This run uses the ASAP7 PDK with modified .lib files. The gates' delay, capacitance and power values were changed, so the results differ from those of the original ASAP7. The other PDK files (.lef, .gds, wire RC) are unchanged.

$ cat config.mk
export PLATFORM = asap7
export DESIGN_NAME = reversible_6bit_divider
export DESIGN_NICKNAME = d
export VERILOG_FILES = /design/src/rtl/reversible_div_pkg.sv /design/src/rtl/reversible_7bit_subtractor.sv /design/src/rtl/reversible_6bit_divider.sv
export SDC_FILE = /design/constraint.sdc
export NUM_CORES = 1
export LEC_CHECK = 0
export BUFFER_PORTS_ARGS = -buffer_cell BUFx4_ASAP7_75t_R
export CAP_MARGIN = 20
export CORE_ASPECT_RATIO = 0.7
export CORE_MARGIN = 1
export CORE_UTILIZATION = 55
export CORNER = WC
export DETAILED_ROUTE_END_ITERATION = 10
export PLACE_DENSITY = 0.91
export SYNTH_ARGS = -nofsm -noshare
export SYNTH_HDL_FRONTEND = slang
export SYNTH_HIERARCHICAL = 1
export SYNTH_MINIMUM_KEEP_SIZE = 0
export SYNTH_SLANG_ARGS = --single-unit
export WC_NLDM_LIB_FILES = /design/modified/asap7sc7p5t_AO_RVT_SS_nldm_211120.lib /design/modified/asap7sc7p5t_INVBUF_RVT_SS_nldm_220122.lib /design/modified/asap7sc7p5t_OA_RVT_SS_nldm_211120.lib /design/modified/asap7sc7p5t_SIMPLE_RVT_SS_nldm_211120.lib /design/modified/asap7sc7p5t_SEQ_RVT_SS_nldm_220123.lib
$ cat constraint.sdc
# times in ps, capacitances in fF
create_clock -name clk -period 1100 [get_ports clk]
set_input_delay 165 -clock clk [delete_from_list [all_inputs] [get_ports clk]]
set_output_delay 165 -clock clk [all_outputs]
set_load 1 [all_outputs]
$ cat src/rtl/reversible_div_pkg.sv
// reversible_div_pkg: shared widths and FSM state type for the reversible divider.
package reversible_div_pkg;
    localparam int DIVIDEND_W = 12;
    localparam int DIVISOR_W = 6;
    localparam int CNT_W = 4;
    typedef enum logic [1:0] {IDLE, RUN, DONE} state_t;
endpackage

$ cat src/rtl/reversible_7bit_subtractor.sv
// reversible_7bit_subtractor: a - b as a ripple of reversible full adders (b inverted, carry-in 1).
module reversible_7bit_subtractor #(
    parameter int W = 7
) (
    input  logic [W-1:0] a,
    input  logic [W-1:0] b,
    output logic [W-1:0] diff,
    output logic         no_borrow
);
    logic [W:0] c;
    logic [W-1:0] bn, p;
    assign c[0] = 1'b1;
    assign bn = ~b;
    // Each stage is two cascaded Peres gates: propagate, then sum and carry.
    for (genvar i = 0; i < W; i++) begin : g_rfa
        assign p[i] = a[i] ^ bn[i];
        assign diff[i] = p[i] ^ c[i];
        assign c[i+1] = (a[i] & bn[i]) ^ (c[i] & p[i]);
    end
    assign no_borrow = c[W];
endmodule

$ cat src/rtl/reversible_6bit_divider.sv
// reversible_6bit_divider: restoring divider, one quotient bit per clock, start/busy/done handshake.
// Define DIV_ZERO_FAST_EN to short-circuit a zero divisor straight to DONE and flag div_by_zero.
module reversible_6bit_divider
    import reversible_div_pkg::*;
#(
    parameter int DIVIDEND_W = reversible_div_pkg::DIVIDEND_W,
    parameter int DIVISOR_W  = reversible_div_pkg::DIVISOR_W
) (
    input  logic                  clk,
    input  logic                  rst_n,
    input  logic                  start,
    input  logic [DIVIDEND_W-1:0] dividend,
    input  logic [DIVISOR_W-1:0]  divisor,
    output logic                  busy,
    output logic                  done,
    output logic [DIVIDEND_W-1:0] quotient,
    output logic [DIVISOR_W-1:0]  remainder,
    output logic                  div_by_zero
);
    state_t state, state_nx;
    logic [CNT_W-1:0] cnt;
    logic [DIVIDEND_W-1:0] dq;
    logic [DIVISOR_W-1:0] dvs, r, r_nx;
    logic [DIVISOR_W:0] r_sh, diff;
    logic nb, accept, last, fast_zero, zero_pend, diff_msb_unused;

    assign busy = state == RUN;
    assign done = state == DONE;
    assign accept = start && state != RUN && !zero_pend;
    assign last = cnt == CNT_W'(DIVIDEND_W - 1);
    // dq shifts the dividend out at the top while quotient bits enter at the bottom.
    assign r_sh = {r, dq[DIVIDEND_W-1]};
    assign r_nx = nb ? diff[DIVISOR_W-1:0] : r_sh[DIVISOR_W-1:0];
    assign diff_msb_unused = diff[DIVISOR_W];

    reversible_7bit_subtractor #(.W(DIVISOR_W + 1)) u_sub (
        .a(r_sh),
        .b({1'b0, dvs}),
        .diff(diff),
        .no_borrow(nb)
    );

    always_ff @(posedge clk or negedge rst_n)
        if (!rst_n) state <= IDLE;
        else state <= state_nx;

    always_comb begin
        state_nx = state;
        state_nx = state == RUN ? (last ? DONE : RUN)
                 : zero_pend ? DONE
                 : (accept && !fast_zero) ? RUN : IDLE;
    end

    always_ff @(posedge clk or negedge rst_n)
        if (!rst_n) begin
            cnt <= '0;
            dq <= '0;
            dvs <= '0;
            r <= '0;
            quotient <= '0;
            remainder <= '0;
        end else if (accept) begin
            cnt <= '0;
            dq <= dividend;
            dvs <= divisor;
            r <= '0;
        end else if (state == RUN) begin
            cnt <= cnt + 1'b1;
            dq <= {dq[DIVIDEND_W-2:0], nb};
            r <= r_nx;
            if (last) begin
                quotient <= {dq[DIVIDEND_W-2:0], nb};
                remainder <= r_nx;
            end
        end else if (zero_pend) begin
            quotient <= '1;
            remainder <= dq[DIVISOR_W-1:0];
        end

`ifdef DIV_ZERO_FAST_EN
    assign fast_zero = divisor == '0;
    always_ff @(posedge clk or negedge rst_n)
        if (!rst_n) begin
            zero_pend <= 1'b0;
            div_by_zero <= 1'b0;
        end else begin
            zero_pend <= accept && fast_zero;
            div_by_zero <= zero_pend || (div_by_zero && !accept);
        end
`else
    assign fast_zero = 1'b0;
    assign zero_pend = 1'b0;
    assign div_by_zero = 1'b0;
`endif
endmodule

$ cat asap7_excerpts/config.mk
# Some lines of asap7/config.mk
# The design's config.mk overrides what is set with ?=.
export DONT_USE_CELLS          = *x1p*_ASAP7* *xp*_ASAP7*
export DONT_USE_CELLS          += SDF* ICG*
export IO_PLACER_H             ?= M4
export IO_PLACER_V             ?= M5
export PLACE_DENSITY ?= 0.60
export MIN_ROUTING_LAYER       ?= M2
export MIN_CLK_ROUTING_LAYER   ?= M4
export MAX_ROUTING_LAYER       ?= M7
$ cat asap7_excerpts/tech.lef
# Some lines of asap7/lef/asap7_tech_1x_201209.lef
LAYER M1
  TYPE ROUTING ;
  DIRECTION VERTICAL ;
  PITCH 0.036 ;
  WIDTH 0.018 ;
END M1
LAYER M2
  TYPE ROUTING ;
  DIRECTION HORIZONTAL ;
  WIDTH 0.018 ;
  PITCH 0.045 0.036 ;
END M2
LAYER M3
  TYPE ROUTING ;
  DIRECTION VERTICAL ;
  PITCH 0.036 ;
  WIDTH 0.018 ;
END M3
LAYER M4
  TYPE ROUTING ;
  DIRECTION HORIZONTAL ;
  PITCH 0.048 ;
  WIDTH 0.024 ;
END M4
LAYER M5
  TYPE ROUTING ;
  DIRECTION VERTICAL ;
  PITCH 0.048 ;
  WIDTH 0.024 ;
END M5
LAYER M6
  TYPE ROUTING ;
  DIRECTION HORIZONTAL ;
  PITCH 0.064 ;
  WIDTH 0.032 ;
END M6
LAYER M7
  TYPE ROUTING ;
  DIRECTION VERTICAL ;
  PITCH 0.064 ;
  WIDTH 0.032 ;
  TYPE ROUTING ;
  DIRECTION VERTICAL ;
END M7
# Some lines of asap7/lef/asap7sc7p5t_28_R_1x_220121a.lef
SITE asap7sc7p5t
  CLASS CORE ;
  SIZE 0.054 BY 0.270 ;
END asap7sc7p5t
$ cat asap7_excerpts/setRC.tcl
# Some lines of asap7/setRC.tcl
# Resistance in kohm and capacitance in fF, per um of wire. Final timing uses extracted values instead.
set_layer_rc -layer M2 -resistance 4.62311E-02 -capacitance 1.84542E-01
set_layer_rc -layer M3 -resistance 3.63251E-02 -capacitance 1.53955E-01
set_layer_rc -layer M4 -resistance 2.03083E-02 -capacitance 1.89434E-01
set_layer_rc -layer M5 -resistance 1.93005E-02 -capacitance 1.71593E-01
set_layer_rc -layer M6 -resistance 1.18619E-02 -capacitance 1.76146E-01
set_layer_rc -layer M7 -resistance 1.25311E-02 -capacitance 1.47030E-01
set_wire_rc -signal -resistance 3.23151E-02 -capacitance 1.73323E-01
set_wire_rc -clock -resistance 5.13971E-02 -capacitance 1.44549E-01
$ cat asap7_excerpts/modified/cells.lib
/* modified .lib: these are not the original PDK's values */
/* An excerpt, not the whole library; the values are the modified ones that the flow read. It holds,
   for a selection of cell families, the type with the most instances after synthesis (run 1). It
   also covers part of the worst setup path after layout (run 1). Delay tables are given for some
   arcs of that path, cut to the rows and columns near its slews and loads. Of an arc's conditions,
   only those that set its delay on the path are kept. Further tables are examples, with their first
   few index points only. All files have the units and conditions of the first. Everything else is
   left out. */
/* /design/modified/asap7sc7p5t_AO_RVT_SS_nldm_211120.lib (modified) */
library (asap7sc7p5t_AO_RVT_SS_nldm_211120) {
  delay_model : table_lookup;
  capacitive_load_unit (1,ff);
  leakage_power_unit : "1pW";
  time_unit : "1ps";
  voltage_unit : "1V";
  input_threshold_pct_fall : 50;
  input_threshold_pct_rise : 50;
  nom_voltage : 0.63;
  output_threshold_pct_fall : 50;
  output_threshold_pct_rise : 50;
  slew_lower_threshold_pct_fall : 10;
  slew_lower_threshold_pct_rise : 10;
  slew_upper_threshold_pct_fall : 90;
  slew_upper_threshold_pct_rise : 90;
  lu_table_template (delay_template_7x7_x1) {
    variable_1 : input_net_transition;
    variable_2 : total_output_net_capacitance;
  }
  cell (AO21x1_ASAP7_75t_R) {
    area : 0.08748;
    leakage_power () {
      value : 797.785;
    }
    pin (Y) {
      direction : output;
      function : "(A1 * A2) + (B)";
      max_capacitance : 46.08;
      timing () {
        related_pin : "A2";
        timing_sense : positive_unate;
        timing_type : combinational;
        cell_fall (delay_template_7x7_x1) {
          index_1 ("80, 160");
          index_2 ("0.72, 1.44, 2.88");
          values ( \
            "40.7416, 45.0346, 52.2882", \
            "50.2132, 54.7469, 62.1214" \
          );
        }
      }
    }
    pin (A1) {
      direction : input;
      capacitance : 0.483636;
      rise_capacitance : 0.483636;
      fall_capacitance : 0.476636;
    }
    pin (A2) {
      direction : input;
      capacitance : 0.496557;
      rise_capacitance : 0.496333;
      fall_capacitance : 0.496557;
    }
    pin (B) {
      direction : input;
      capacitance : 0.497393;
      rise_capacitance : 0.493821;
      fall_capacitance : 0.497393;
    }
  }
}
/* /design/modified/asap7sc7p5t_INVBUF_RVT_SS_nldm_220122.lib (modified) */
library (asap7sc7p5t_INVBUF_RVT_SS_nldm_211120) {
  lu_table_template (delay_template_7x7_x1) {
    variable_1 : input_net_transition;
    variable_2 : total_output_net_capacitance;
  }
  cell (BUFx2_ASAP7_75t_R) {
    area : 0.0729;
    leakage_power () {
      value : 848.655;
    }
    pin (Y) {
      direction : output;
      function : "A";
      max_capacitance : 92.16;
      timing () {
        related_pin : "A";
        timing_sense : positive_unate;
        timing_type : combinational;
        cell_rise (delay_template_7x7_x1) {
          index_1 ("5, 10");
          index_2 ("1.44, 2.88, 5.76");
          values ( \
            "31.7292, 38.6162, 51.175", \
            "34.1955, 41.1133, 53.5428" \
          );
        }
      }
    }
    pin (A) {
      direction : input;
      capacitance : 0.460915;
      rise_capacitance : 0.460915;
      fall_capacitance : 0.460801;
    }
  }
  cell (INVx1_ASAP7_75t_R) {
    area : 0.04374;
    leakage_power () {
      value : 403.08;
    }
    pin (Y) {
      direction : output;
      function : "!A";
      max_capacitance : 46.08;
      timing () {
        related_pin : "A";
        timing_sense : negative_unate;
        timing_type : combinational;
        cell_fall (delay_template_7x7_x1) {
          index_1 ("20, 40, 80");
          index_2 ("1.44, 2.88, 5.76");
          values ( \
            "25.0316, 35.1751, 55.418", \
            "34.1236, 46.2901, 66.5151", \
            "46.7696, 63.8403, 88.9488" \
          );
        }
      }
    }
    pin (A) {
      direction : input;
      capacitance : 0.451437;
      rise_capacitance : 0.451437;
      fall_capacitance : 0.450927;
    }
  }
}
/* /design/modified/asap7sc7p5t_OA_RVT_SS_nldm_211120.lib (modified) */
library (asap7sc7p5t_OA_RVT_SS_nldm_211120) {
  lu_table_template (delay_template_7x7_x1) {
    variable_1 : input_net_transition;
    variable_2 : total_output_net_capacitance;
  }
  power_lut_template (power_template_7x7_x1) {
    variable_1 : input_transition_time;
    variable_2 : total_output_net_capacitance;
  }
  cell (OA21x2_ASAP7_75t_R) {
    area : 0.10206;
    leakage_power () {
      value : 1971.59;
    }
    pin (Y) {
      direction : output;
      function : "(A1 * B) + (A2 * B)";
      max_capacitance : 92.16;
      timing () {
        related_pin : "B";
        timing_sense : positive_unate;
        timing_type : combinational;
        when : "(A1 * !A2)";
        cell_fall (delay_template_7x7_x1) {
          index_1 ("20, 40");
          index_2 ("1.44, 2.88");
          values ( \
            "30.0766, 34.5227", \
            "36.9451, 41.4334" \
          );
        }
      }
      internal_power () {
        related_pin : "B";
        when : "(!A1 * A2)";
        rise_power (power_template_7x7_x1) {
          index_1 ("5, 10, 20");
          index_2 ("1.44, 2.88, 5.76");
          values ( \
            "0.225753, 0.23567, 0.244909", \
            "0.222594, 0.232162, 0.241561", \
            "0.217259, 0.225923, 0.235309" \
          );
        }
      }
    }
    pin (A1) {
      direction : input;
      capacitance : 0.497615;
      rise_capacitance : 0.493081;
      fall_capacitance : 0.497615;
    }
    pin (A2) {
      direction : input;
      capacitance : 0.526636;
      rise_capacitance : 0.526636;
      fall_capacitance : 0.525881;
    }
    pin (B) {
      direction : input;
      capacitance : 0.51566;
      rise_capacitance : 0.51566;
      fall_capacitance : 0.509781;
    }
  }
}
/* /design/modified/asap7sc7p5t_SIMPLE_RVT_SS_nldm_211120.lib (modified) */
library (asap7sc7p5t_SIMPLE_RVT_SS_nldm_211120) {
  lu_table_template (delay_template_7x7_x1) {
    variable_1 : input_net_transition;
    variable_2 : total_output_net_capacitance;
  }
  power_lut_template (power_template_7x7_x1) {
    variable_1 : input_transition_time;
    variable_2 : total_output_net_capacitance;
  }
  cell (AND2x2_ASAP7_75t_R) {
    area : 0.08748;
    leakage_power () {
      value : 1151.81;
    }
    pin (Y) {
      direction : output;
      function : "(A * B)";
      max_capacitance : 92.16;
    }
    pin (A) {
      direction : input;
      capacitance : 0.528045;
      rise_capacitance : 0.528045;
      fall_capacitance : 0.515842;
    }
    pin (B) {
      direction : input;
      capacitance : 0.578658;
      rise_capacitance : 0.578068;
      fall_capacitance : 0.578658;
    }
  }
  cell (AND2x4_ASAP7_75t_R) {
    area : 0.1458;
    pin (Y) {
      direction : output;
      function : "(A * B)";
      max_capacitance : 184.32;
      timing () {
        related_pin : "B";
        timing_sense : positive_unate;
        timing_type : combinational;
        cell_fall (delay_template_7x7_x1) {
          index_1 ("20, 40, 80");
          index_2 ("2.88, 5.76");
          values ( \
            "45.3872, 51.858", \
            "55.2934, 61.5923", \
            "70.4651, 77.3308" \
          );
        }
      }
    }
    pin (A) {
      direction : input;
      capacitance : 1.12432;
      rise_capacitance : 1.12432;
      fall_capacitance : 1.10125;
    }
    pin (B) {
      direction : input;
      capacitance : 1.07955;
      rise_capacitance : 1.07891;
      fall_capacitance : 1.07955;
    }
  }
  cell (FAx1_ASAP7_75t_R) {
    area : 0.20412;
    leakage_power () {
      value : 1063.41;
    }
    pin (CON) {
      direction : output;
      function : "(!A * !B) + (!A * !CI) + (!B * !CI)";
      max_capacitance : 46.08;
      timing () {
        related_pin : "CI";
        timing_sense : negative_unate;
        timing_type : combinational;
        when : "(!A * B)";
        cell_rise (delay_template_7x7_x1) {
          index_1 ("5, 10, 20, 40, 80, 160");
          index_2 ("0.72, 1.44, 2.88, 5.76");
          values ( \
            "27.6721, 36.9967, 55.3331, 91.777", \
            "29.0169, 38.4384, 56.8158, 93.3926", \
            "31.6928, 41.1212, 59.5909, 96.126", \
            "37.7774, 47.0651, 65.7223, 102.122", \
            "48.5091, 59.5409, 77.9992, 114.746", \
            "62.2585, 76.7864, 101.212, 140.989" \
          );
        }
      }
    }
    pin (SN) {
      direction : output;
      function : "(A * B * !CI) + (A * !B * CI) + (!A * B * CI) + (!A * !B * !CI)";
      max_capacitance : 46.08;
    }
    pin (A) {
      direction : input;
      capacitance : 1.88319;
      rise_capacitance : 1.88319;
      fall_capacitance : 1.87949;
    }
    pin (B) {
      direction : input;
      capacitance : 2.06054;
      rise_capacitance : 2.0594;
      fall_capacitance : 2.06054;
    }
    pin (CI) {
      direction : input;
      capacitance : 1.56363;
      rise_capacitance : 1.55848;
      fall_capacitance : 1.56363;
    }
  }
  cell (NAND2x1_ASAP7_75t_R) {
    area : 0.08748;
    leakage_power () {
      value : 754.726;
    }
    pin (Y) {
      direction : output;
      function : "(!A) + (!B)";
      max_capacitance : 46.08;
      timing () {
        related_pin : "A";
        timing_sense : negative_unate;
        timing_type : combinational;
        cell_rise (delay_template_7x7_x1) {
          index_1 ("5, 10");
          index_2 ("0.72, 1.44, 2.88");
          values ( \
            "12.9827, 17.0994, 25.1592", \
            "14.4088, 18.5608, 26.6541" \
          );
        }
      }
      internal_power () {
        related_pin : "B";
        rise_power (power_template_7x7_x1) {
          index_1 ("5, 10, 20");
          index_2 ("0.72, 1.44, 2.88");
          values ( \
            "0.277153, 0.285822, 0.292128", \
            "0.26577, 0.276625, 0.284143", \
            "0.256931, 0.262786, 0.273746" \
          );
        }
      }
    }
    pin (A) {
      direction : input;
      capacitance : 1.08213;
      rise_capacitance : 1.08213;
      fall_capacitance : 1.04413;
    }
    pin (B) {
      direction : input;
      capacitance : 1.0816;
      rise_capacitance : 1.08149;
      fall_capacitance : 1.0816;
    }
  }
  cell (NOR2x1_ASAP7_75t_R) {
    area : 0.08748;
    leakage_power () {
      value : 513.961;
    }
    pin (Y) {
      direction : output;
      function : "(!A * !B)";
      max_capacitance : 46.08;
      timing () {
        related_pin : "A";
        timing_sense : negative_unate;
        timing_type : combinational;
        cell_rise (delay_template_7x7_x1) {
          index_1 ("5, 10");
          index_2 ("0.72, 1.44, 2.88");
          values ( \
            "11.1558, 14.8758, 22.2348", \
            "12.4614, 16.2091, 23.5983" \
          );
        }
      }
    }
    pin (A) {
      direction : input;
      capacitance : 0.996617;
      rise_capacitance : 0.967878;
      fall_capacitance : 0.996617;
    }
    pin (B) {
      direction : input;
      capacitance : 1.01299;
      rise_capacitance : 1.01299;
      fall_capacitance : 1.01117;
    }
  }
  cell (OR2x4_ASAP7_75t_R) {
    area : 0.11664;
    leakage_power () {
      value : 1487.39;
    }
    pin (Y) {
      direction : output;
      function : "(A) + (B)";
      max_capacitance : 184.32;
      timing () {
        related_pin : "B";
        timing_sense : positive_unate;
        timing_type : combinational;
        cell_fall (delay_template_7x7_x1) {
          index_1 ("20, 40");
          index_2 ("2.88, 5.76, 11.52");
          values ( \
            "51.3999, 57.385, 66.9069", \
            "57.1448, 63.1327, 72.6471" \
          );
        }
      }
    }
    pin (A) {
      direction : input;
      capacitance : 0.433283;
      rise_capacitance : 0.426098;
      fall_capacitance : 0.433283;
    }
    pin (B) {
      direction : input;
      capacitance : 0.447423;
      rise_capacitance : 0.447423;
      fall_capacitance : 0.446794;
    }
  }
  cell (TIEHIx1_ASAP7_75t_R) {
    area : 0.04374;
    leakage_power () {
      value : 0.891531;
    }
    pin (H) {
      direction : output;
      function : "1";
    }
  }
  cell (XNOR2x2_ASAP7_75t_R) {
    area : 0.16038;
    leakage_power () {
      value : 2492.77;
    }
    pin (Y) {
      direction : output;
      function : "(A * B) + (!A * !B)";
      max_capacitance : 92.16;
      timing () {
        related_pin : "A";
        timing_sense : positive_unate;
        timing_type : combinational;
        when : "B";
        cell_rise (delay_template_7x7_x1) {
          index_1 ("5, 10, 20");
          index_2 ("1.44, 2.88");
          values ( \
            "32.5482, 38.5549", \
            "33.8989, 39.9078", \
            "36.5612, 42.5591" \
          );
        }
      }
    }
    pin (A) {
      direction : input;
      capacitance : 0.811972;
      rise_capacitance : 0.811239;
      fall_capacitance : 0.811972;
    }
    pin (B) {
      direction : input;
      capacitance : 0.772912;
      rise_capacitance : 0.772912;
      fall_capacitance : 0.696283;
    }
  }
}
/* /design/modified/asap7sc7p5t_SEQ_RVT_SS_nldm_220123.lib (modified) */
library (asap7sc7p5t_SEQ_RVT_SS_nldm_220123) {
  lu_table_template (delay_template_7x7) {
    variable_1 : input_net_transition;
    variable_2 : total_output_net_capacitance;
  }
  power_lut_template (passive_power_template_7x1) {
    variable_1 : input_transition_time;
  }
  cell (DFFASRHQNx1_ASAP7_75t_R) {
    area : 0.37908;
    leakage_power () {
      value : 2763.03;
    }
    pin (QN) {
      direction : output;
      function : "IQN";
      max_capacitance : 46.08;
      timing () {
        related_pin : "CLK";
        timing_sense : non_unate;
        timing_type : rising_edge;
        cell_fall (delay_template_7x7) {
          index_1 ("80, 160, 320");
          index_2 ("0.72, 1.44, 2.88");
          values ( \
            "152.586, 166.383, 187.278", \
            "175.636, 189.411, 210.298", \
            "208.392, 222.044, 242.869" \
          );
        }
      }
    }
    pin (CLK) {
      direction : input;
      capacitance : 0.433982;
      rise_capacitance : 0.433982;
      fall_capacitance : 0.433396;
      internal_power () {
        when : "(!D * !RESETN * !SETN * !QN)";
        rise_power (passive_power_template_7x1) {
          index_1 ("5, 10, 20");
          values ( \
            "0.333261, 0.330793, 0.326883" \
          );
        }
      }
    }
    pin (D) {
      direction : input;
      capacitance : 0.527811;
      rise_capacitance : 0.527811;
      fall_capacitance : 0.521693;
    }
    pin (RESETN) {
      direction : input;
      capacitance : 0.704025;
      rise_capacitance : 0.704025;
      fall_capacitance : 0.701066;
    }
    pin (SETN) {
      direction : input;
      capacitance : 1.02641;
      rise_capacitance : 1.02641;
      fall_capacitance : 1.0259;
    }
    ff (IQN,IQNN) {
      clear : "!SETN";
      clocked_on : "CLK";
      next_state : "!D";
      preset : "!RESETN";
    }
  }
}
# results with the modified .lib
# Yosys cells after proc, flatten, opt, wreduce, memory -nomap -nowiden
# Index checks and enable logic that the tools add are counted.
word_totals:
  out_inout_bits: 21
  regBits: 48
  in_bits: 21
  elab_cells: 64
op_classes:
  mux: 14
  add_sub_neg: 1
  bitwise: 35
  n_reduce_logical: 3
  eq_ne: 4
ops:
  columns: ["op", "count"]
  rows:
  - ["12-bit 2-to-1 mux", 4]
  - ["6-bit 2-to-1 mux", 5]
  - ["1-bit XOR", 19]
  - ["1-bit AND", 13]
  - ["4-bit 2-to-1 mux", 2]
  - ["6-bit NOT with 7-bit output", 1]
  - ["4-bit by 1-bit adder with 4-bit output, second input constant", 1]
  - ["4-bit == test, second input constant", 1]
  - ["2-bit 2-to-1 mux", 2]
  - ["3-bit AND reduction", 1]
  - ["2-bit by 1-bit == test with 1-bit output, second input constant", 1]
  - ["2-bit == test, second input constant", 1]
  - ["2-bit by 1-bit inequality test with 1-bit output, second input constant", 1]
  - ["1-bit NOT", 2]
  - ["2-bit nonzero test", 1]
  - ["1-bit logical AND", 1]
  - ["1-bit 2-to-1 mux", 1]

# Logic depth before layout (Yosys ltp)
# Gate-level depths: netlist (run 1).
depth:
  depth_word: 18
  depth_mapped: 18
  ltp_nobuf: 18

# Hierarchy
# Netlist (run 1), hierarchy kept.
by_module_without_submodules:
  columns: ["module", "cells_per_inst", "instances", "seq_area_each_um2", "area_each_um2"]
  rows:
  - ["reversible_6bit_divider", 231, 1, 18.196, 34.482]
  - ["reversible_7bit_subtractor", 20, 1, 0.000, 2.070]

# Worst setup path before layout (run 1)
# Ideal clock, no wire load.
synth_path:
  path_kind: "register to register"
  start: "register dq[11]"
  end: "register remainder[0]"
  required_ps: 1082.5
  n_path_buf: 0
  setup_ps: 17.5
  arrival_time_ps: 877.5
  synth_period_minus_slack_ps: 895.0
  slack_ps: 205.0
  stages_incl_launch_ff: 19
  cell_sequence: "DFFASRHQNx1 -> INVx1 -> INVx2 -> AND2x4 -> FAx1 -> INVx1 -> FAx1 -> INVx1 -> FAx1 -> INVx1 -> FAx1 -> INVx1 -> FAx1 -> INVx1 -> FAx1 -> INVx2 -> AO21x1 -> OR2x4 -> OA21x2"
synth_between:
  elab_chain_cells: 17
  word_cells_on_any_way: 19
  cone_classes: "mux: 3; bitwise: 16"
synth_lines:
  columns: ["element", "line", "text"]
  rows:
  - ["start: declaration", "reversible_6bit_divider.sv:22", "logic [DIVIDEND_W-1:0] dq;"]
  - ["start signal: assignment", "reversible_6bit_divider.sv:64", "dq <= dividend;"]
  - ["start signal: assignment", "reversible_6bit_divider.sv:69", "dq <= {dq[DIVIDEND_W-2:0], nb};"]
  - ["1-bit AND / 1-bit XOR (equally long branches)", "reversible_7bit_subtractor.sv:18, reversible_7bit_subtractor.sv:16", null]
  - ["1-bit XOR *", "reversible_7bit_subtractor.sv:18", "assign c[i+1] = (a[i] & bn[i]) ^ (c[i] & p[i]);"]
  - ["1-bit AND *", "reversible_7bit_subtractor.sv:18", null]
  - ["1-bit XOR *", "reversible_7bit_subtractor.sv:18", null]
  - ["1-bit AND *", "reversible_7bit_subtractor.sv:18", null]
  - ["1-bit XOR *", "reversible_7bit_subtractor.sv:18", null]
  - ["1-bit AND *", "reversible_7bit_subtractor.sv:18", null]
  - ["1-bit XOR *", "reversible_7bit_subtractor.sv:18", null]
  - ["(+2 left out)", null, null]
  - ["1-bit AND *", "reversible_7bit_subtractor.sv:18", null]
  - ["1-bit XOR *", "reversible_7bit_subtractor.sv:18", null]
  - ["1-bit AND *", "reversible_7bit_subtractor.sv:18", null]
  - ["1-bit XOR *", "reversible_7bit_subtractor.sv:18", null]
  - ["net nb", "reversible_6bit_divider.sv:25", "logic nb, accept, last, fast_zero, zero_pend, diff_msb_unused;"]
  - ["6-bit 2-to-1 mux *", "reversible_6bit_divider.sv:33", "assign r_nx = nb ? diff[DIVISOR_W-1:0] : r_sh[DIVISOR_W-1:0];"]
  - ["6-bit 2-to-1 mux *", "reversible_6bit_divider.sv:71", "if (last) begin"]
  - ["6-bit 2-to-1 mux *", "reversible_6bit_divider.sv:67", "end else if (state == RUN) begin"]
  - ["end signal: assignment", "reversible_6bit_divider.sv:73", "remainder <= r_nx;"]
  - ["end signal: assignment", "reversible_6bit_divider.sv:77", "remainder <= dq[DIVISOR_W-1:0];"]
  - ["end: declaration", "reversible_6bit_divider.sv:17", "output logic [DIVISOR_W-1:0] remainder,"]
# Mark *: on every way through the listed nets, which the timed path passes. The rest lies on a longest branch. The select of a mux whose other input is x is not followed.
# A chain may end at the register's enable or synchronous reset.

# Worst setup path after layout (run 1)
# Same ends and word-level chain as after synthesis.

# Cells and area after synthesis (run 1), for the excerpt's cell types
synth_cell_usage:
  columns: ["cell", "count", "total_area_um2"]
  rows:
  - ["INVx1", 49, 2.143]
  - ["DFFASRHQNx1", 48, 18.196]
  - ["OA21x2", 26, 2.654]
  - ["NAND2x1", 25, 2.187]
  - ["AO21x1", 23, 2.012]
  - ["BUFx2", 9, 0.656]
  - ["AND2x2", 8, 0.700]
  - ["FAx1", 6, 1.225]
  - ["OR2x4", 6, 0.700]
  - ["NOR2x1", 2, 0.175]
  - ["XNOR2x2", 1, 0.160]
  - ["AND2x4", 1, 0.146]
  - ["TIEHIx1", 1, 0.044]
  - ["types not in the excerpt (14)", 46, 5.555]
  - ["all cells", 251, 36.552]

# Slew, load and delay along the final worst setup path (run 1)
# Loads are pin plus wire capacitance. Wire resistance can move a delay away from a plain table lookup.
layout_launch:
  path_kind: "register to register"
  launch_clk_at_ps: 107.4
layout_path_arcs:
  columns: ["cell", "arc", "edge_in_out", "input_wire_delay_ps", "in_slew_ps", "fanout", "load_fF", "cell_delay_ps", "out_arrival_ps"]
  rows:
  - ["DFFASRHQNx1", "CLK to QN", "rise to fall", 0.0, 85.3, 2, 1.12, 161.7, 269.1]
  - ["INVx1", "A to Y", "fall to rise", 0.1, 58.6, 3, 2.48, 57.5, 326.6]
  - ["INVx2", "A to Y", "rise to fall", 0.1, 72.4, 1, 1.30, 30.7, 357.4]
  - ["AND2x4", "B to Y", "fall to fall", 0.1, 32.3, 1, 1.78, 49.0, 406.6]
  - ["FAx1", "CI to CON", "fall to rise", 0.2, 19.0, 1, 0.50, 28.6, 435.3]
  - ["INVx1", "A to Y", "rise to fall", 0.0, 54.6, 1, 1.66, 40.8, 476.1]
  - ["FAx1", "CI to CON", "fall to rise", 0.1, 43.7, 1, 0.61, 37.3, 513.6]
  - ["INVx1", "A to Y", "rise to fall", 0.0, 57.1, 1, 1.70, 42.1, 555.7]
  - ["FAx1", "CI to CON", "fall to rise", 0.1, 45.2, 1, 0.49, 36.2, 592.0]
  - ["INVx1", "A to Y", "rise to fall", 0.0, 54.5, 1, 1.67, 40.8, 632.8]
  - ["FAx1", "CI to CON", "fall to rise", 0.2, 43.8, 1, 0.50, 35.9, 668.9]
  - ["INVx1", "A to Y", "rise to fall", 0.0, 55.1, 1, 1.61, 40.5, 709.5]
  - ["FAx1", "CI to CON", "fall to rise", 0.1, 43.1, 1, 0.58, 36.7, 746.3]
  - ["INVx1", "A to Y", "rise to fall", 0.1, 56.7, 1, 1.74, 42.3, 788.6]
  - ["FAx1", "CI to CON", "fall to rise", 0.2, 45.8, 7, 4.67, 90.0, 878.9]
  - ["INVx2", "A to Y", "rise to fall", 0.5, 161.5, 8, 5.85, 86.6, 966.0]
  - ["AO21x1", "A2 to Y", "fall to fall", 0.4, 97.7, 2, 1.38, 46.8, 1013.2]
  - ["OR2x4", "B to Y", "fall to fall", 0.1, 21.0, 1, 0.58, 46.9, 1060.1]
  - ["OA21x2", "B to Y", "fall to fall", 0.0, 20.3, 1, 0.60, 27.6, 1087.8]
layout_path_end:
  arrival_time_ps: 1087.8
  required_ps: 1215.7
  slack_ps: 127.9

# results with the modified .lib
==> results.toml, run 1 <==
[outcome]
status = "complete, no violations"

[cells_and_area]
syn2layout_area_growth_pct = 17.8
drive_above_1_share_pct = 32.3
layout.nets = 360
antennaDiodeCount = 0
finalInstanceArea_um2 = 43.1
layout.cells.non_filler = 382
fin_util_pct = 68.8

[floorplanning]
die_h_um = 8.82
num_rows = 24
io_pins = 42
die_w_um = 11.7
coreArea_um2 = 62.6
initial_core_util_pct = 58.4
die-area_um2 = 104

[logic_synthesis]
synthAdderAreaFrac_pct = 3.35
synth-simple-area-share_pct = 13.2
avgSynthCellArea_um2 = 0.146
yosysMostFrequentCell = "INVx1"
synth_comb_area_leader = "compound AO/OA/AOI/OAI gates"
synth_common_cells = "INVx1, DFFASRHQNx1, OA21x2, NAND2x1, AO21x1"
synth_ff_type = "DFFASRHQNx1"
synthesis.area_um2 = 36.6
ys_seq_area_share_pct = 49.8
synthCells = 251
async_flop_share_pct = 100
synthXorXnorAreaFrac_pct = 0.878
synth_area_leader_cell = "DFFASRHQNx1"
yosys_warnings = 33
yosys.area.top_type_share_pct = 49.8
ys_top_cells_by_area = "DFFASRHQNx1, OA21x2, NAND2x1, INVx1, AO21x1"
netlist-cell-type-count = 27
synth-compound-area-share_pct = 21.1
ys_ff_latch = 48

[setup_path]
start_kind = "flip-flop"
crit_type = "reg -> reg"
critPathCaptureType = "flip-flop"
cp.required_ps = 1216
worstPathArrival_ps = 1088
slowest_stage = "DFFASRHQNx1"
cp_max_fo = 8
slowest_delay_ps = 162
crit_chain = "INVx1, INVx2, AND2x4, FAx1, INVx1, FAx1, INVx1, FAx1, INVx1, FAx1, INVx1, FAx1, INVx1, FAx1, INVx2, AO21x1, OR2x4, OA21x2"

[cts]
cts_sinks = 48
cts_made_buffers = 5
clkLatencyLatePin_ps = 109
clkTransAtPathRegs_ps = 85
cts_root_buffer = "BUFx2"
cts-hold-fix-buffers = 0
htreeDepth = 2
cts_resized = 0
post-cts-setup-buffer-count = 0
clockBufferDepth = 2
tritoncts = "built"

[sta]
drv_slew = 0
fmax_ghz = 1.03
max_slew_margin_pct = 17.9
grt_setup_unrepaired = "false"
hold_viol_final = 0
totalNegativeSetupSlack_ps = 0
setup_viol = 0
min_period_ps = 972
tightest_slew_ps = 263
setup_ws_ps = 128
clock_skew_ps = 12.8
fin_crit_sh_pct = 88.4

[place]
hpwl_um = 453
dpl.cell_count = 374
dp_slack_ps = 137
port_buffers = 40
gp_congestion = 0.560
placed_area_um2 = 42.5

[drt]
m2_length_um = 229
drt-initial-drc-count = 91
avgRoutedWirePerCell_um = 1.60
wl_m3_um = 291
wl_um = 613
vias_per_cell = 6.21
ant_nets = 0
drc = 0
num_vias = 2371
dr_wl_m4_um = 68
firstDrtPassIters = 3

[grt]
grt_pass1_wl_mm = 1.02
first_global_vias = 2287
grt_overflow = 0
grt_start_max_net_pins = 49
grt_util_all_layers_pct = 7.69

[power_and_ir_drop]
ir_drop_mv = 2.36
clkPwrFrac_pct = 5.9
p_switching_uw = 83.4
p_int_uw = 225
powerDensity_nw_per_um2 = 7160
switching_share_pct = 27.1
combPwrFrac_pct = 52.7
leakage_uw = 0.241
seq_power_share_pct = 41.4

[worst_hold_path]
hp-class = "in -> async"

[job]
cap_violations = 0
## area by class of cell
type	count	area (µm²)
inverter	52	2.46
clock buffer	5	0.365
tap	48	1.40
tie	50	2.19
clock inverter	3	0.204
sequential	48	18.2
fill	336	19.6
timing repair buffer	41	4.17
multi-input combinational	135	14.1
## cell families (layout without fill, tap and decap cells)
family	Yosys count	in the layout
compound gates	75	75
buf+inv	66	101
simple gates	52	52
flops	48	48
fa+ha+maj	6	6
other cells	2	50
xor+xnor	2	2
## registers in the layout, indices dropped and copies added, names as in the netlist
| signal | count |
|---|---|
| dvs | 6 |
| state | 2 |
| r | 6 |
| cnt | 4 |
| dq | 12 |
| quotient | 12 |
| remainder | 6 |
## final timing paths
path,start,end,slack [ps],cells past startpoint
setup / recovery,dq[11]$_DFFE_PN0P_,remainder[0]$_DFFE_PN0P_,128,18
hold / removal,rst_n,remainder[2]$_DFFE_PN0P_,66,1
setup reg to reg,dq[11]$_DFFE_PN0P_,remainder[0]$_DFFE_PN0P_,128,18
hold reg to reg,dq[7]$_DFFE_PN0P_,dq[8]$_DFFE_PN0P_,112,1
max in group asynchronous,rst_n,cnt[0]$_DFFE_PN0P_,960,1
min in group clk,dividend[6],dq[6]$_DFFE_PN0P_,95,4
## critical path: cells and delay by family, from the launching register on
family	cells	cell delay [ps]
adders and majority gates	6	265
AOI/OAI and AO/OA	2	74
and+or+nand+nor	2	96
DFF	1	162
buffers and inverters	8	381
## per-stage QoR
stage / power [µW] / hold WS (ps)
2_1_floorplan: 267 / 121
3_3_place_gp: 289 / 126
3_5_place_dp: 292 / 127
4_1_cts: 309 / 66.7
5_1_grt: 318 / 63.2
6_report: 308 / 66.1
## cells in the final DEF (no fill, tap or decap), drive strengths merged
cell and n:
AND2 9, AND3 7, AO21 23, AOI21 11, BUF 46, DFFASRHQN 48
FA 6, INV 55, NAND2 25, NOR2 2, OA21 26, OA211 12
OAI21 2, OAI22 1, OR2 7, OR3 1, OR5 1, TIEHI 48
TIELO 2, XNOR2 1, XOR2 1
## power groups by stage
stage / registers (µW) / clock network [µW] / logic [µW]
CTS: 128 / 18.6 / 163
finish: 128 / 18.3 / 162
global placement: 129 / 0 / 160
floorplan: 127 / 0 / 140
detailed placement: 130 / 0 / 162
global route: 129 / 19.6 / 170
## layer usage
| layer | GRT usage [%] | share of wire, % |
|---|---|---|
| M5 | 2.30 | 3.9 |
| M2 | 18.2 | 37 |
| M7 | 0 | 0 |
| M4 | 2.26 | 11 |
| M6 | 0 | 0 |
| M3 | 14.9 | 47 |
(Power assumes the default switching activity.)
==> inputs of run 2 (changes only) <==
--- a/config.mk
+++ b/config.mk
@@ -7,12 +7,14 @@
 export LEC_CHECK = 0
 export BUFFER_PORTS_ARGS = -buffer_cell BUFx4_ASAP7_75t_R
 export CAP_MARGIN = 20
+export CELL_PAD_IN_SITES_DETAIL_PLACEMENT = 0
+export CELL_PAD_IN_SITES_GLOBAL_PLACEMENT = 2
 export CORE_ASPECT_RATIO = 0.7
 export CORE_MARGIN = 1
-export CORE_UTILIZATION = 55
+export CORE_UTILIZATION = 35
 export CORNER = WC
 export DETAILED_ROUTE_END_ITERATION = 10
-export PLACE_DENSITY = 0.91
+export PLACE_DENSITY = 0.9
 export SYNTH_ARGS = -nofsm -noshare
 export SYNTH_HDL_FRONTEND = slang
 export SYNTH_HIERARCHICAL = 1
==> constraint.sdc (replaced) <==
# times in ps, capacitances in fF
create_clock -name clk -period 840 [get_ports clk]
set_input_delay 126 -clock clk [delete_from_list [all_inputs] [get_ports clk]]
set_output_delay 126 -clock clk [all_outputs]
set_load 1 [all_outputs]
# results with the modified .lib
==> results.toml, run 2 (synthesized netlist as in run 1, its figures left out) <==
[sta]
drv_slew = 0
tightest_slew_ps = 233
max_slew_margin_pct = 27.0
min_period_ps = 888
setup_viol = 14
totalNegativeSetupSlack_ps = -366
clock_skew_ps = 7.71
whs_ps = 28.5
fin_crit_sh_pct = 106
grt_setup_unrepaired = "true"
fmax_ghz = 1.13
hold_viol_final = 0
setup_ws_ps = -47.7

[place]
gp_congestion = 0.527
port_buffers = 40
hpwl_um = 464
dp_slack_ps = -81.1

[floorplanning]
io_pins = 42
die-area_um2 = 150
die_w_um = 14.2
initial_core_util_pct = 35.9
coreArea_um2 = 102
die_h_um = 10.6
num_rows = 31

[setup_path]
cp.required_ps = 915
cp_max_fo = 4
critPathCaptureType = "flip-flop"
start_kind = "flip-flop"
crit_top_cell = "INVx2"
path_buf_inv = 8
slowest_delay_ps = 155
slowest_stage = "DFFASRHQNx1"
path_delay_family = "buffers and inverters"
worstPathArrival_ps = 963
crit_chain = "INVx2, INVx2, AND2x4, FAx1, INVx2, FAx1, INVx2, FAx1, INVx2, FAx1, INVx2, FAx1, INVx2, FAx1, BUFx3, AND2x2, AO21x1, OR2x6, OA21x2"
crit_type = "reg -> reg"

[cts]
clkLatencyLatePin_ps = 111
clkTransAtPathRegs_ps = 54
htreeDepth = 2
cts_made_buffers = 5
cts_root_buffer = "BUFx4"
tritoncts = "built"
cts_sinks = 48
clockBufferDepth = 2

[drt]
wl_m3_um = 289
drc = 0
avgRoutedWirePerCell_um = 1.64
vias_per_cell = 5.89
num_vias = 2381
wl_um = 661
m2_length_um = 279
drt-initial-drc-count = 44
ant_nets = 0
top_layer = "M5"
dr_wl_m4_um = 61
firstDrtPassIters = 5

[power_and_ir_drop]
leakage_uw = 0.254
ir_drop_mv = 2.01
powerDensity_nw_per_um2 = 9380
total_power_uw = 420

[cells_and_area]
multi_input_area_um2 = 14.4
largest_registers = "dq: 12 flops, quotient: 12 flops"
final_cell_mix = "DFFASRHQNx1, TIEHIx1, BUFx4"
fillers = 529
antennaDiodeCount = 0
fin_util_pct = 44.0
seq_area_um2 = 18.2
layout.nets = 368
drive_above_1_share_pct = 36.0
syn2layout_area_growth_pct = 22.5

[outcome]
status = "finished, violations left"
violations = "negative setup slack"

[grt]
grt_start_max_net_pins = 49
grt_util_all_layers_pct = 5.72
grt_overflow = 0
grt_pass1_wl_mm = 1.08
first_global_vias = 2261

[worst_hold_path]
hp-class = "in -> async"

[job]
cap_violations = 0
-- run 2: cell types whose count changed in the layout (fill, tap and decap cells not counted) --
cell / delta
INVx1: -7
BUFx2: -5
INVx3: -1
OR2x4: -6
INVx2: +8
BUFx4: +5
OR2x6: +6
BUFx3: +8
-- run 2: where the power goes --
part           total, µW  internal (µW)  leakage [µW]  switching (µW)
clock network       28.2           11.4       0.00533            16.8
registers            167            152        0.0836            15.5
logic                225            143         0.165            81.8
total                420            306         0.254             114
-- run 2: layout make-up --
class	count	area share, %
Sequential cell	48	40.7
Multi-Input combinational cell	135	32.2
Timing Repair Buffer	49	10.9
Inverter	52	5.70
Tie cell	50	4.89
Tap cell	62	4.04
Clock buffer	5	1.14
Clock inverter	3	0.456
-- run 2: worst paths after layout --
check                                   start                  endpoint  slack, ps  cells after the start
setup / recovery           dq[11]$_DFFE_PN0P_  remainder[4]$_DFFE_PN0P_        -48                     19
min in group clk                  dividend[5]         dq[5]$_DFFE_PN0P_         66                      4
setup reg to reg           dq[11]$_DFFE_PN0P_  remainder[4]$_DFFE_PN0P_        -48                     19
hold / removal                          rst_n   quotient[5]$_DFFE_PN0P_         28                      1
max in group asynchronous               rst_n          r[2]$_DFFE_PN0P_        729                      1
hold reg to reg             dq[4]$_DFFE_PN0P_         dq[5]$_DFFE_PN0P_        123                      1
-- run 2: through the flow --
stage          cell area [µm²]  std cells
2_1_floorplan             39.0        299
3_3_place_gp              43.7        393
3_5_place_dp              43.7        393
4_1_cts                   44.8        404
5_1_grt                   44.8        404
6_report                  44.8        404
-- run 2: metal layers --
layer / GRT usage [%] / vias to the layer above
M1: - / 900
M2: 14.1 / 1323
M3: 9.70 / 123
M4: 2.21 / 35
M5: 2.35 / 0
M6: 0 / 0
M7: 0 / -
-- run 2: what timing repair did --
item                       CTS  global route
pin swaps                    7             6
hold endpoints to repair     0             0
setup buffers                3             0
hold buffers                 0             0
setup endpoints to repair   14            14
resized for setup            5             0
